`src/rtl/seq_alu_pkg.sv`:
```
// seq_alu shared definitions: opcodes, FSM state, counter width.
// Build option SEQ_ALU_SIGNED_MULT_EN selects two's complement MULT.
package seq_alu_pkg;

  localparam logic [2:0] OP_ADD  = 3'b000;
  localparam logic [2:0] OP_SUB  = 3'b001;
  localparam logic [2:0] OP_MULT = 3'b010;
  localparam logic [2:0] OP_AND  = 3'b011;
  localparam logic [2:0] OP_OR   = 3'b100;
  localparam logic [2:0] OP_NAND = 3'b101;
  localparam logic [2:0] OP_NOR  = 3'b110;
  localparam logic [2:0] OP_XOR  = 3'b111;

  typedef enum logic {
    IDLE,
    MUL
  } state_e;

  function automatic int cnt_w(input int w);
    return $clog2(w + 1);
  endfunction

endpackage

```
`src/rtl/seq_alu_mul.sv`:
```
// Radix-2 shift-add multiplier datapath, one multiplier bit per clock.
// SEQ_ALU_SIGNED_MULT_EN: sign-extended sum, subtract on last step.
module seq_alu_mul
  import seq_alu_pkg::*;
#(
  parameter int WIDTH = 32
) (
  input  logic               CLK,
  input  logic               RST_N,
  input  logic               load,
  input  logic               step,
  input  logic [WIDTH-1:0]   mcand_in,
  input  logic [WIDTH-1:0]   mplier_in,
  output logic               last,
  output logic [2*WIDTH-1:0] prod_next
);

  localparam int CW = cnt_w(WIDTH);

  logic [WIDTH-1:0]   mcand_q, mcand_d;
  logic [2*WIDTH-1:0] acc_q, acc_d;
  logic [CW-1:0]      cnt_q, cnt_d;
  logic [WIDTH:0]     ext_hi, ext_mc, sum;

  assign last = (cnt_q == CW'(WIDTH - 1));

`ifdef SEQ_ALU_SIGNED_MULT_EN
  assign ext_hi = {acc_q[2*WIDTH-1], acc_q[2*WIDTH-1:WIDTH]};
  assign ext_mc = {mcand_q[WIDTH-1], mcand_q};
`else
  assign ext_hi = {1'b0, acc_q[2*WIDTH-1:WIDTH]};
  assign ext_mc = {1'b0, mcand_q};
`endif

  always_comb begin
    sum = ext_hi;
    if (acc_q[0]) begin
`ifdef SEQ_ALU_SIGNED_MULT_EN
      // the top multiplier bit carries negative weight
      sum = last ? (ext_hi - ext_mc) : (ext_hi + ext_mc);
`else
      sum = ext_hi + ext_mc;
`endif
    end
  end

  // sum[WIDTH] enters at the top: carry or sign bit
  assign prod_next = {sum, acc_q[WIDTH-1:1]};

  always_comb begin
    mcand_d = mcand_q;
    acc_d   = acc_q;
    cnt_d   = cnt_q;
    if (load) begin
      mcand_d = mcand_in;
      acc_d   = {{WIDTH{1'b0}}, mplier_in};
      cnt_d   = '0;
    end else if (step) begin
      acc_d = prod_next;
      cnt_d = cnt_q + CW'(1);
    end
  end

  always_ff @(posedge CLK or negedge RST_N) begin
    if (!RST_N) begin
      mcand_q <= '0;
      acc_q   <= '0;
      cnt_q   <= '0;
    end else begin
      mcand_q <= mcand_d;
      acc_q   <= acc_d;
      cnt_q   <= cnt_d;
    end
  end

endmodule

```
`src/rtl/seq_alu.sv`:
```
// Handshaked sequential ALU: single-cycle ops plus iterative MULT.
// Build option SEQ_ALU_SIGNED_MULT_EN selects two's complement MULT.
module seq_alu
  import seq_alu_pkg::*;
#(
  parameter int WIDTH = 32
) (
  input  logic             CLK,
  input  logic             RST_N,
  input  logic             start,
  input  logic [2:0]       op,
  input  logic [WIDTH-1:0] inp1,
  input  logic [WIDTH-1:0] inp2,
  output logic             busy,
  output logic             done,
  output logic [WIDTH-1:0] out,
  output logic [WIDTH-1:0] out_hi,
  output logic             zero
);

  state_e             state_q, state_d;
  logic               busy_q, busy_d;
  logic               done_q, done_d;
  logic               zero_q, zero_d;
  logic [WIDTH-1:0]   out_q, out_d;
  logic [WIDTH-1:0]   out_hi_q, out_hi_d;
  logic               accept, load, step, last;
  logic [2*WIDTH-1:0] prod_next;
  logic [WIDTH:0]     alu;

  assign accept = start && (state_q == IDLE);
  assign load   = accept && (op == OP_MULT);
  assign step   = (state_q == MUL);

  seq_alu_mul #(.WIDTH(WIDTH)) u_mul (
    .CLK       (CLK),
    .RST_N     (RST_N),
    .load      (load),
    .step      (step),
    .mcand_in  (inp1),
    .mplier_in (inp2),
    .last      (last),
    .prod_next (prod_next)
  );

  // bit WIDTH is carry/borrow for ADD/SUB, zero otherwise
  always_comb begin
    alu = '0;
    unique case (op)
      OP_ADD:  alu = {1'b0, inp1} + {1'b0, inp2};
      OP_SUB:  alu = {1'b0, inp1} - {1'b0, inp2};
      OP_MULT: alu = '0;
      OP_AND:  alu = {1'b0, inp1 & inp2};
      OP_OR:   alu = {1'b0, inp1 | inp2};
      OP_NAND: alu = {1'b0, ~(inp1 & inp2)};
      OP_NOR:  alu = {1'b0, ~(inp1 | inp2)};
      OP_XOR:  alu = {1'b0, inp1 ^ inp2};
    endcase
  end

  always_comb begin
    state_d  = state_q;
    busy_d   = busy_q;
    done_d   = 1'b0;
    out_d    = out_q;
    out_hi_d = out_hi_q;
    zero_d   = zero_q;
    unique case (state_q)
      IDLE: begin
        if (load) begin
          state_d = MUL;
          busy_d  = 1'b1;
        end else if (accept) begin
          out_d    = alu[WIDTH-1:0];
          out_hi_d = {{(WIDTH-1){1'b0}}, alu[WIDTH]};
          zero_d   = (alu[WIDTH-1:0] == '0);
          done_d   = 1'b1;
        end
      end
      MUL: begin
        if (last) begin
          state_d  = IDLE;
          busy_d   = 1'b0;
          done_d   = 1'b1;
          out_d    = prod_next[WIDTH-1:0];
          out_hi_d = prod_next[2*WIDTH-1:WIDTH];
          zero_d   = (prod_next == '0);
        end
      end
    endcase
  end

  always_ff @(posedge CLK or negedge RST_N) begin
    if (!RST_N) begin
      state_q  <= IDLE;
      busy_q   <= 1'b0;
      done_q   <= 1'b0;
      out_q    <= '0;
      out_hi_q <= '0;
      zero_q   <= 1'b0;
    end else begin
      state_q  <= state_d;
      busy_q   <= busy_d;
      done_q   <= done_d;
      out_q    <= out_d;
      out_hi_q <= out_hi_d;
      zero_q   <= zero_d;
    end
  end

  assign busy   = busy_q;
  assign done   = done_q;
  assign out    = out_q;
  assign out_hi = out_hi_q;
  assign zero   = zero_q;

endmodule

```
`config.mk`:
```
export PLATFORM = asap7
export DESIGN_NAME = seq_alu
export DESIGN_NICKNAME = d
export VERILOG_FILES = /design/src/rtl/seq_alu_pkg.sv /design/src/rtl/seq_alu_mul.sv /design/src/rtl/seq_alu.sv
export SDC_FILE = /design/constraint.sdc
export NUM_CORES = 1
export LEC_CHECK = 0
export BUFFER_PORTS_ARGS = -buffer_cell BUFx2_ASAP7_75t_R
export CAP_MARGIN = 20
export CORE_UTILIZATION = 67
export CORNER = BC
export DETAILED_ROUTE_END_ITERATION = 12
export HOLD_SLACK_MARGIN = 3.0
export PLACE_DENSITY_LB_ADDON = 0.1
export SETUP_SLACK_MARGIN = 30.0
export SYNTH_ARGS = -nofsm -noshare
export SYNTH_HDL_FRONTEND = slang
export SYNTH_SLANG_ARGS = --single-unit
export TNS_END_PERCENT = 5
```
`constraint.sdc`:
```
# times in ps, capacitances in fF
create_clock -name CLK -period 970 [get_ports CLK]
set_input_delay 194 -clock CLK [delete_from_list [all_inputs] [get_ports CLK]]
set_output_delay 194 -clock CLK [all_outputs]
set_load 2 [all_outputs]
```
* Word-level counts from Yosys, hierarchy flattened
Index checks and enable logic that the tools add are counted.
** Operators by class
- Add/subtract/negate cells :: 4
- Eq/ne operators :: 12
- Multiplexer cells :: 28
- Bitwise gates (word level) :: 6
- Reductions and logical operators :: 8
** Operator list (number)
- 33-bit one-hot mux with 8 select lines :: 1
- 32-bit 2-to-1 mux :: 6
- 64-bit 2-to-1 mux :: 2
- 32-bit one-hot mux with 2 select lines :: 2
- 32-bit by 32-bit adder with 33-bit output :: 2
- 64-bit zero test :: 1
- 32-bit NOT :: 2
- 33-bit 2-to-1 mux :: 1
- 32-bit by 32-bit subtractor with 33-bit output :: 1
- 32-bit AND :: 1
- 32-bit zero test :: 1
- 32-bit bitwise OR :: 1
- 32-bit bitwise XOR :: 1
- 3-bit equality test, second input constant :: 4
- 6-bit 2-to-1 mux :: 2
- 1-bit 2-to-1 mux :: 10
- 1-bit one-hot mux with 2 select lines :: 4
- 6-bit by 1-bit adder with 6-bit output, second input constant :: 1
- 3-bit by 2-bit equality test with 1-bit output, second input constant :: 2
- 6-bit by 5-bit equality test with 1-bit output, second input constant :: 1
- 2-bit inequality test, second input constant :: 3
- 3-bit by 1-bit equality test with 1-bit output, second input constant :: 1
- 3-bit zero test :: 1
- 3-bit AND reduction :: 1
- 5 further kinds :: 6
** Storage, ports and cells
- Flip-flop bits (word level) :: 170
- Input bits :: 70
- Output and inout port bits :: 67
- Logic and storage cells :: 67

* Logic depth before layout (Yosys ltp)
Gate-level depths: netlist of run 1.
- Depth in word-level cells :: 7
- Gate-level depth with buffers :: 17
- Mapped depth without buffers :: 16

* Cells and area by module
From an unflattened synthesis of run 1, not the netlist that was laid out.
** Unflattened totals
- Cells, all modules :: 2233
- Area total of the unflattened synthesis :: 272.923 um^2
** Modules (own cells, without submodules)
- seq_alu :: times used 1, cells an instance 1276, area each 148.439 um^2, seq. area each 25.777 um^2
- seq_alu_mul :: times used 1, cells an instance 957, area each 124.484 um^2, seq. area each 38.666 um^2

* Least setup slack after synthesis of run 1
No wires, ideal clock.
- Kind :: input -> register
- Start point :: input port op[2]
- End point :: register zero_q, in the netlist zero
- Library setup time :: 14.8 ps
- Arrival :: 568.4 ps
- Required time :: 955.2 ps
- Slack :: 386.9 ps
- Stages on the path :: 17
- Path buffers :: 1
- Cells stage by stage :: NOR2x1 > BUFx2 > AO211x2 > AND2x2 > FAx1 > INVx1 > AO221x1 > AO32x1 > AO32x1 > XNOR2x2 > OA21x2 > AND5x2 > AND5x2 > AND4x1 > AND5x1 > AND4x1 > OA31x2
** Between the ends
- Cells in the longest elaborated chain, start to end :: 6
- Elaborated cells between the ends (all ways) :: 16
- Those cells by class :: 8 x eq/ne; 4 x mux; 4 x reduce/logical
** RTL lines
- from (decl) :: RTL line seq_alu.sv:11 : input logic [2:0] op,
- 3-bit equality test, or another cell as far along :: RTL line seq_alu.sv:49 : unique case (op)
- 33-bit one-hot mux with 8 select lines :: RTL line seq_alu.sv:49
- 32-bit zero test :: RTL line seq_alu.sv:76 : zero_d = (alu[WIDTH-1:0] == '0);
- 1-bit 2-to-1 mux :: RTL line seq_alu.sv:73 : end else if (accept) begin
- 1-bit 2-to-1 mux :: RTL line seq_alu.sv:70 : if (load) begin
- 1-bit one-hot mux with 2 select lines :: RTL line seq_alu.sv:68 : unique case (state_q)
- to (signal assigned) :: RTL line seq_alu.sv:107 : zero_q <= zero_d;
- to (decl) :: RTL line seq_alu.sv:24 : logic zero_q, zero_d;
Several ways; a longest one is shown, not always the timed one. The select of a mux whose other input is x is not followed.
A chain may end at the register's enable or synchronous reset.

* Worst setup path in the final report of run 1
- Start point :: input port op[1]
- End point :: register zero_q, in the netlist zero
The elaborated chain is that of the path after synthesis.

==> flow_summary.json, run 1 <==
{
  "tns_ps": 0,
  "cts_max_path_buffers": 2,
  "required_ps": 1018,
  "synthFlopType": "DFFASRHQNx1",
  "yosysUniqueCellTypes": 45,
  "seq_area_frac_synth_pct": 26.5,
  "postCtsSetupRepairBufs": 0,
  "gp_congestion": 0.616,
  "worst_slew_pin_slew_ps": 281,
  "wl_per_cell_um": 2.52,
  "hold_violations": 0,
  "fmax_mhz": 1410,
  "cts_resized": 0,
  "irDropWorstVdd_v": 0.00319,
  "final_cell_mix": "DFFASRHQNx1 (170), TIEHIx1 (170), AO21x1 (149)",
  "cap_viol_max_count": 0,
  "die_width_um": 21.1,
  "io_pins": 137,
  "cp_top_family": "simple AND/OR/NAND/NOR gates",
  "syn2layout_area_growth_pct": 6.43,
  "finalSetupViolCount": 0,
  "synthesis.area_um2": 243,
  "antenna_cells": 0,
  "path_class": "in2reg",
  "finalNetCount": 2114,
  "finalWirelength_mm": 5.53,
  "grt_pass1_wl_mm": 8.46,
  "dieArea_um2": 443,
  "startpoint_type": "input port",
  "first_pass_iters": 4,
  "clock-sinks": 170,
  "postRouteAntennaNets": 0,
  "grt_usage_pct": 14.9,
  "path_cells": "BUFx2, NOR2x1, NAND2x1, AO32x1, AO221x1, AO32x1, AO32x1, XNOR2x2, OA21x2, AND5x2, AND5x2, AND4x1, AND5x1, AND4x1, OA31x2",
  "wl_m4_um": 784,
  "grt_start_max_net_pins": 115,
  "crit_top_cell": "AO32x1",
  "post-dp-hpwl_mm": 4.14,
  "cts-root-buf": "BUFx4",
  "viasPerCell": 8.46,
  "rsz0062_at_grt": "no",
  "cts_made_buffers": 17,
  "cp-end-kind": "flop",
  "leakage_nw": 148,
  "drt_iter0_markers": 559,
  "drc_errors": 0,
  "clkLatencyLatePin_ps": 64,
  "cp.arrival_ps": 758,
  "dr_wl_m3_mm": 2.75,
  "holdWs_ps": 37.8,
  "core-area_um2": 359,
  "port_buffers": 136,
  "ys_warn_count": 1,
  "syn-instance-count": 1882,
  "grt-ovfl-total": 0,
  "layout_min_cycle_time_ps": 711,
  "path_max_fanout": 41,
  "wl_m2_mm": 1.84,
  "cpPeakStageDelay_ps": 108,
  "ctsHoldBuffers": 0,
  "synth-async-reset-ratio_pct": 100,
  "clk_pin_slew_ps": 13,
  "fp.dieH_um": 21.1,
  "drive_gt1_share_pct": 35.6,
  "min_path_type": "reg2reg",
  "cts_tree": "done",
  "start_util_pct": 67.7,
  "htree_levels": 4,
  "slew_viol_final": 0,
  "num_vias": 18566,
  "status": "finished clean",
  "grt_pass1_vias": 16161,
  "critPathSlowestCell": "NAND2x1",
  "ys_ff_latch": 170,
  "synth_area_per_cell_um2": 0.129,
  "critPathBufInv": 1,
  "power_density_nw_per_um2": 7500,
  "slew-limit-headroom_pct": 12.2,
  "worst_clock_skew_ps": 4.32,
  "num_rows": 70,
  "finish.utilization_pct": 72.0,
  "post-route-period-util_pct": 73.2
}
metrics by stage:
step                      worst slack (ps)  power, mW  cells  instance area (um2)
after floorplan                        387       1.56   2051                  251
after global placement                 203       1.67   2162                  253
after detailed placement               199       1.69   2162                  253
after CTS                              260       1.93   2194                  259
after global routing                   244       2.00   2195                  259
final                                  259       1.94   2195                  259
metal layers:
metal	up-vias	global-route usage (%)
M3	1399	30.8
M5	2	2.90
M4	139	3.01
M2	10275	36.1
M1	6751	-
M6	0	0
M7	-	0
sequential cells by signal, indices dropped and copies added (netlist names):
signal,count
out,32
state_q,1
busy,1
done,1
zero,1
u_mul.mcand_q,32
u_mul.cnt_q,6
out_hi,32
u_mul.acc_q,64
cell type report:
class | instances | area (um2)
Multi-Input combinational cell | 1390 | 160
Fill cell | 1904 | 100
Sequential cell | 170 | 64.4
Timing Repair Buffer | 146 | 11.2
Tie cell | 170 | 7.44
Inverter | 147 | 6.44
Clock buffer | 23 | 4.59
Tap cell | 140 | 4.08
Clock inverter | 9 | 1.11
kinds of logic after synthesis:
| family | share of synthesized area, % |
|---|---|
| fa+ha+maj | 2.60 |
| compound gates | 26.8 |
| simple gates | 22.4 |
| other cells | 0.0180 |
| xor+xnor | 13.7 |
| flops | 26.5 |
| buf+inv | 7.97 |
cell usage after synthesis, drive strengths merged, types with 8 or more instances:
cell type	number	area, um2
AND3	55	4.81
AO221	42	6.12
XNOR2	124	19.9
BUF	174	13.0
NOR3	8	1.28
AOI211	8	1.40
OAI21	53	6.18
AO32	36	4.20
XOR2	83	13.3
MAJ	45	5.90
AO21	150	13.1
INV	147	6.43
OR4	35	3.57
DFFASRHQN	170	64.4
NOR2	101	8.84
AO22	26	3.41
OA21	63	6.43
OR3	65	5.69
NAND2	119	10.4
OAI22	29	4.23
AND5	21	2.80
OR2	60	5.25
AOI22	18	2.62
AND4	26	2.65
OA211	40	4.67
AND2	93	8.14
AOI21	36	4.20
OA31	8	1.75
worst reg2reg max path: stages (launching register included):
cell         delay, ps
DFFASRHQNx1         46
BUFx6f              55
AND5x2              97
AO21x2              77
INVx2               94
OA211x2            107
AO21x1              17
worst paths after layout:
| kind | startpoint | end | slack (ps) | depth (start not counted) |
|---|---|---|---|---|
| min | out_hi[3]$_DFFE_PN0P_ | out_hi[3]$_DFFE_PN0P_ | 38 | 1 |
| max | op[1] | zero$_DFFE_PN0P_ | 259 | 15 |
| max in group asynchronous | RST_N | u_mul.mcand_q[5]$_DFFE_PN0P_ | 689 | 2 |
| min in group asynchronous | RST_N | done$_DFF_PN0_ | 141 | 1 |
| max reg2reg | state_q$_DFF_PN0_ | out[13]$_DFFE_PN0P_ | 471 | 6 |
| min reg2reg | out_hi[3]$_DFFE_PN0P_ | out_hi[3]$_DFFE_PN0P_ | 38 | 1 |
report_power, final:
part / total [mW] / leakage, nW / switching (mW) / internal [mW]
registers: 0.560 / 19.0 / 0.149 / 0.411
logic: 1.13 / 124 / 0.533 / 0.600
clock network: 0.247 / 5.05 / 0.108 / 0.139
total: 1.94 / 148 / 0.790 / 1.15
Note: power is estimated with default switching activity, not from simulation.
==> inputs of run 2 (changes only) <==
- CORE_UTILIZATION: 67 -> 56
- clock period: 970 -> 620 ps (I/O delays scaled with it)
==> flow_summary.json, run 2 (same netlist as run 1, synthesis figures left out) <==
{
  "wl_m4_um": 718,
  "switchingPower_mw": 1.25,
  "start_util_pct": 57.0,
  "viasPerCell": 8.48,
  "cp-end-kind": "flop",
  "cap_viol_max_count": 0,
  "seq_power_share_pct": 29.1,
  "slew_viol_final": 0,
  "hold_violations": 0,
  "final_cell_mix": "DFFASRHQNx1 (170), TIEHIx1 (170), AO21x1 (149)",
  "cp_top_family": "simple AND/OR/NAND/NOR gates",
  "core-area_um2": 427,
  "power_density_nw_per_um2": 11500,
  "htree_levels": 4,
  "clk_pin_slew_ps": 13,
  "cts_tree": "done",
  "die_width_um": 22.8,
  "drt_iter0_markers": 550,
  "clock-sinks": 170,
  "post-dp-hpwl_mm": 4.44,
  "drive_gt1_share_pct": 35.9,
  "cp-startpoint": "op[2]",
  "path_max_fanout": 14,
  "syn2layout_area_growth_pct": 7.28,
  "critPathBufInv": 2,
  "io_pins": 137,
  "fp.dieH_um": 22.8,
  "worstHoldStart": "out_hi[4]$_DFFE_PN0P_",
  "grt-ovfl-total": 0,
  "min_path_type": "reg2reg",
  "clkLatencyLatePin_ps": 66,
  "dieArea_um2": 522,
  "cp.arrival_ps": 556,
  "postRouteAntennaNets": 0,
  "postCtsSetupRepairBufs": 0,
  "path_cells": "BUFx2, NOR2x1, AO211x2, AND2x2, FAx1, INVx1, AO221x1, AO32x1, AO32x1, XNOR2x2, OA21x2, AND5x2, AND5x2, AND4x1, AND5x1, AND4x1, OA31x2",
  "rsz0062_at_grt": "no",
  "cpPeakStageDelay_ps": 39,
  "grt_start_max_net_pins": 77,
  "worst_clock_skew_ps": 4.86,
  "dr_wl_m3_mm": 2.78,
  "finalSetupViolCount": 0,
  "pwr-share-clk_pct": 12.0,
  "fin_cells": 2218,
  "drc_errors": 0,
  "ctsHoldBuffers": 0,
  "p_comb_share_pct": 58.9,
  "grt_usage_pct": 13.1,
  "port_buffers": 136,
  "cts_resized": 0,
  "status": "finished clean",
  "finalNetCount": 2125,
  "antenna_cells": 0,
  "cts_made_buffers": 17,
  "leakage_nw": 148,
  "largest_reg_flops": 64,
  "holdWs_ps": 37.9,
  "startpoint_type": "input port",
  "post-route-period-util_pct": 82.0,
  "first_pass_iters": 4,
  "layout_min_cycle_time_ps": 508,
  "grt_pass1_wl_mm": 8.86,
  "fmax_mhz": 1970,
  "num_vias": 18817,
  "wl_per_cell_um": 2.62,
  "cts_max_path_buffers": 2,
  "irDropWorstVdd_v": 0.00517,
  "switching_share_pct": 41.5,
  "dp.cells": 2185,
  "cts-root-buf": "BUFx4",
  "path_class": "in2reg",
  "grt_pass1_vias": 16436,
  "gp_congestion": 0.640,
  "worst_slew_pin_slew_ps": 208,
  "finalWirelength_mm": 5.81,
  "tns_ps": 0,
  "num_rows": 76,
  "critPathSlowestCell": "NOR2x1",
  "largest_register": "u_mul.acc_q",
  "slew-limit-headroom_pct": 35.2,
  "r2r_start": "u_mul.mcand_q[0]$_DFFE_PN0P_",
  "internal_power_mw": 1.76,
  "required_ps": 668,
  "wl_m2_mm": 2.11,
  "fillers": 2344
}
[run 2: cell count changes in the layout (fill, tap and decap cells not counted), sizes merged]
cell     before  now
BUF         169  175
CKINVDC       1    6
[run 2: per-stage QoR]
step | instance area, um2 | util [%] | power, mW | setup WS [ps]
floorplan | 251 | - | 2.44 | 107
global placement | 254 | 59.6 | 2.63 | 61.1
detailed placement | 254 | 59.6 | 2.64 | 56.0
CTS | 261 | 61.1 | 3.00 | 120
global route | 261 | 61.2 | 3.10 | 108
finish | 261 | 61.2 | 3.01 | 112
[run 2: worst register-to-register path, stage by stage (launching register included)]
cell	delay [ps]
DFFASRHQNx1	54
NOR2x1	18
FAx1	28
MAJx2	24
MAJx2	21
OA211x2	26
OA31x2	26
AO21x1	21
NAND2x1	10
AO22x1	31
OR4x1	29
OA211x2	29
XNOR2x2	24
AND4x1	22
AND5x1	30
AND5x1	36
OA31x2	25
[run 2: per-layer routing]
metal | share of wire, % | track usage (%) | up-vias
M6 | 0.052 | 0 | 0
M3 | 48 | 25.9 | 1415
M1 | - | - | 6773
M5 | 3.3 | 3.28 | 6
M2 | 36 | 32.3 | 10468
M4 | 12 | 2.40 | 155
M7 | 0 | 0 | -
[run 2: power groups by stage]
stage / Sequential (mW) / Combinational (mW) / Clock (mW)
after floorplan: 0.780 / 1.66 / 0
after global placement: 0.879 / 1.75 / 0
after detailed placement: 0.882 / 1.76 / 0
after CTS: 0.875 / 1.76 / 0.365
after global routing: 0.890 / 1.84 / 0.377
final: 0.875 / 1.77 / 0.362
[run 2: layout make-up]
type | instances | area (um2) | area share [%]
clock buffer | 18 | 3.54 | 1.36
tie | 170 | 7.44 | 2.85
sequential | 170 | 64.4 | 24.7
inverter | 147 | 6.44 | 2.47
multi-input combinational | 1390 | 160 | 61.2
tap | 152 | 4.43 | 1.70
timing repair buffer | 157 | 12.3 | 4.71
clock inverter | 14 | 2.74 | 1.05
[run 2: worst paths after layout]
kind / end / slack [ps] / cells past startpoint
max: zero$_DFFE_PN0P_ / 112 / 17
min: out_hi[4]$_DFFE_PN0P_ / 38 / 1
max reg2reg: zero$_DFFE_PN0P_ / 154 / 16
min reg2reg: out_hi[4]$_DFFE_PN0P_ / 38 / 1
max in group asynchronous: out[20]$_DFFE_PN0P_ / 420 / 2
min in group asynchronous: out[2]$_DFFE_PN0P_ / 64 / 1
==> inputs of run 3 (changes only) <==
- ABC_AREA: default -> 1
- clock period: 620 -> 440 ps (I/O delays scaled with it)
==> flow_summary.json, run 3 <==
{
  "dr_wl_m3_mm": 3.04,
  "dieArea_um2": 547,
  "synthFlopType": "DFFASRHQNx1",
  "grt_pass1_wl_mm": 9.43,
  "status": "finished clean",
  "yosysTopAreaCellShare_pct": 25.2,
  "finalSetupViolCount": 0,
  "fillers": 2564,
  "leakage_nw": 170,
  "num_rows": 78,
  "wl_m4_um": 655,
  "cts-root-buf": "BUFx8",
  "critPathSlowestCell": "XOR2x2",
  "largest_reg_flops": 64,
  "synth_area_per_cell_um2": 0.114,
  "drt_iter0_markers": 511,
  "irDropWorstVdd_v": 0.00627,
  "hold_violations": 0,
  "clkLatencyLatePin_ps": 61,
  "cap_viol_max_count": 0,
  "core-area_um2": 449,
  "cp-end-kind": "flop",
  "cts_resized": 0,
  "rsz0062_at_grt": "no",
  "worst_slew_pin_slew_ps": 202,
  "postRouteAntennaNets": 0,
  "first_pass_iters": 4,
  "grt-ovfl-total": 0,
  "post-route-period-util_pct": 86.9,
  "drc_errors": 0,
  "crit_cells": 21,
  "critPathBufInv": 2,
  "startpoint_type": "input port",
  "netlist_top_cells_area": "DFFASRHQNx1 (25%), NOR2x1 (13%), AO21x1 (8.0%)",
  "ctsHoldBuffers": 0,
  "worst_clock_skew_ps": 5.43,
  "finalWirelength_mm": 6.03,
  "io_pins": 137,
  "netlist_top_cells_count": "NOR2x1 (385), INVx1 (357), AO21x1 (235), NAND2x1 (215), DFFASRHQNx1 (170)",
  "wl_m2_mm": 2.12,
  "yosysMostFrequentCell": "NOR2x1",
  "die_width_um": 23.4,
  "cts_tree": "done",
  "finalNetCount": 2657,
  "worstRegToRegCells": 17,
  "synth-async-reset-ratio_pct": 100,
  "ys_warn_count": 1,
  "yosys.area.top_type": "DFFASRHQNx1",
  "slew-limit-headroom_pct": 36.8,
  "cpPeakStageDelay_ps": 29,
  "clock-sinks": 170,
  "viasPerCell": 7.23,
  "seq_area_frac_synth_pct": 25.2,
  "syn-instance-count": 2247,
  "htree_levels": 4,
  "path_class": "in2reg",
  "crit_top_cell": "NOR2x1",
  "start_util_pct": 57.0,
  "clk_pin_slew_ps": 10,
  "required_ps": 481,
  "cts_max_path_buffers": 2,
  "drive_gt1_share_pct": 22.6,
  "grt_usage_pct": 13.3,
  "final_cell_mix": "NOR2x1 (383), INVx1 (355), AO21x1 (235)",
  "cp.arrival_ps": 423,
  "cts_made_buffers": 17,
  "syn2layout_area_growth_pct": 12.7,
  "grt_pass1_vias": 18205,
  "synthesis.area_um2": 256,
  "min_path_type": "in2async",
  "tns_ps": 0,
  "finish.utilization_pct": 64.2,
  "post-dp-hpwl_mm": 5.11,
  "grt_start_max_net_pins": 100,
  "antenna_cells": 0,
  "holdWs_ps": 40.8,
  "synth_fa_ha_area_share_pct": 0.621,
  "path_cells": "BUFx2, NOR2x1, NAND2x1, NOR2x2, NAND2x1, OAI21x1, XOR2x2, NAND2x1, NAND2x1, NOR2x1, INVx1, NOR2x1, AOI21x1, OAI21x1, XOR2x2, OAI21x1, NOR2x1, NAND3x1, NOR2x1, AOI21x1, AOI21x1",
  "ys_ff_latch": 170,
  "port_buffers": 136,
  "power_density_nw_per_um2": 6030,
  "largest_register": "u_mul.acc_q",
  "yosysUniqueCellTypes": 43,
  "synth_comb_area_leader": "simple AND/OR/NAND/NOR gates",
  "path_max_fanout": 5,
  "synth_xor_area_share_pct": 5.64,
  "wl_per_cell_um": 2.19,
  "slew_viol_final": 0,
  "num_vias": 19907,
  "fp.dieH_um": 23.4,
  "synth_simple_gate_area_share_pct": 30.7,
  "synth_compound_area_share_pct": 28.2,
  "layout_min_cycle_time_ps": 383,
  "layout_commonest_cell": "NOR2x1",
  "postCtsSetupRepairBufs": 0,
  "fmax_mhz": 2610,
  "cp_top_family": "simple AND/OR/NAND/NOR gates",
  "gp_congestion": 0.633
}
run 3: cell type report:
cell class	count	area, um2	area share (%)
Clock buffer	23	6.53	2.26
Clock inverter	9	1.09	0.379
Inverter	359	15.8	5.46
Multi-Input combinational cell	1603	167	57.9
Sequential cell	170	64.4	22.3
Tap cell	156	4.55	1.58
Tie cell	170	7.44	2.58
Timing Repair Buffer	264	21.8	7.54
run 3: metrics by stage:
step | cell area [um2] | cells | power, mW | worst slack, ps
after global placement | 281 | 2722 | 1.04 | 9.30
final | 289 | 2754 | 1.74 | 57.5
after CTS | 289 | 2754 | 1.74 | 63.5
after detailed placement | 281 | 2722 | 1.04 | 3.82
after global routing | 289 | 2754 | 1.79 | 45.2
after floorplan | 263 | 2416 | 0.917 | 7.61
run 3: report_power, final:
part           leakage, nW  total, mW  internal, mW  switching (mW)
logic                  144      0.631         0.246           0.385
registers             18.3      0.409         0.397          0.0120
clock network         7.20      0.699         0.437           0.262
run 3: worst paths after layout:
| check | start | endpoint | slack, ps |
|---|---|---|---|
| min in group CLK | u_mul.cnt_q[4]$_DFFE_PN0P_ | u_mul.cnt_q[4]$_DFFE_PN0P_ | 41 |
| min reg2reg | u_mul.cnt_q[4]$_DFFE_PN0P_ | u_mul.cnt_q[4]$_DFFE_PN0P_ | 41 |
| min | RST_N | u_mul.acc_q[61]$_DFFE_PN0P_ | 41 |
| max | inp2[5] | zero$_DFFE_PN0P_ | 57 |
| max reg2reg | u_mul.mcand_q[0]$_DFFE_PN0P_ | zero$_DFFE_PN0P_ | 94 |
| max in group asynchronous | RST_N | out[12]$_DFFE_PN0P_ | 272 |
run 3: logic make-up after synthesis:
| group | count (synthesis) |
|---|---|
| other | 1 |
| buffers and inverters | 473 |
| adder cells (fa/ha/maj) | 11 |
| AND/OR/NAND/NOR | 835 |
| flip-flops | 170 |
| AO/OA/AOI/OAI | 667 |
| XOR/XNOR | 90 |
run 3: per-layer routing:
layer	track usage [%]	vias up
M5	3.43	4
M6	0	2
M7	0	-
M4	2.17	166
M3	27.8	1207
M1	-	7728
M2	31.2	10800
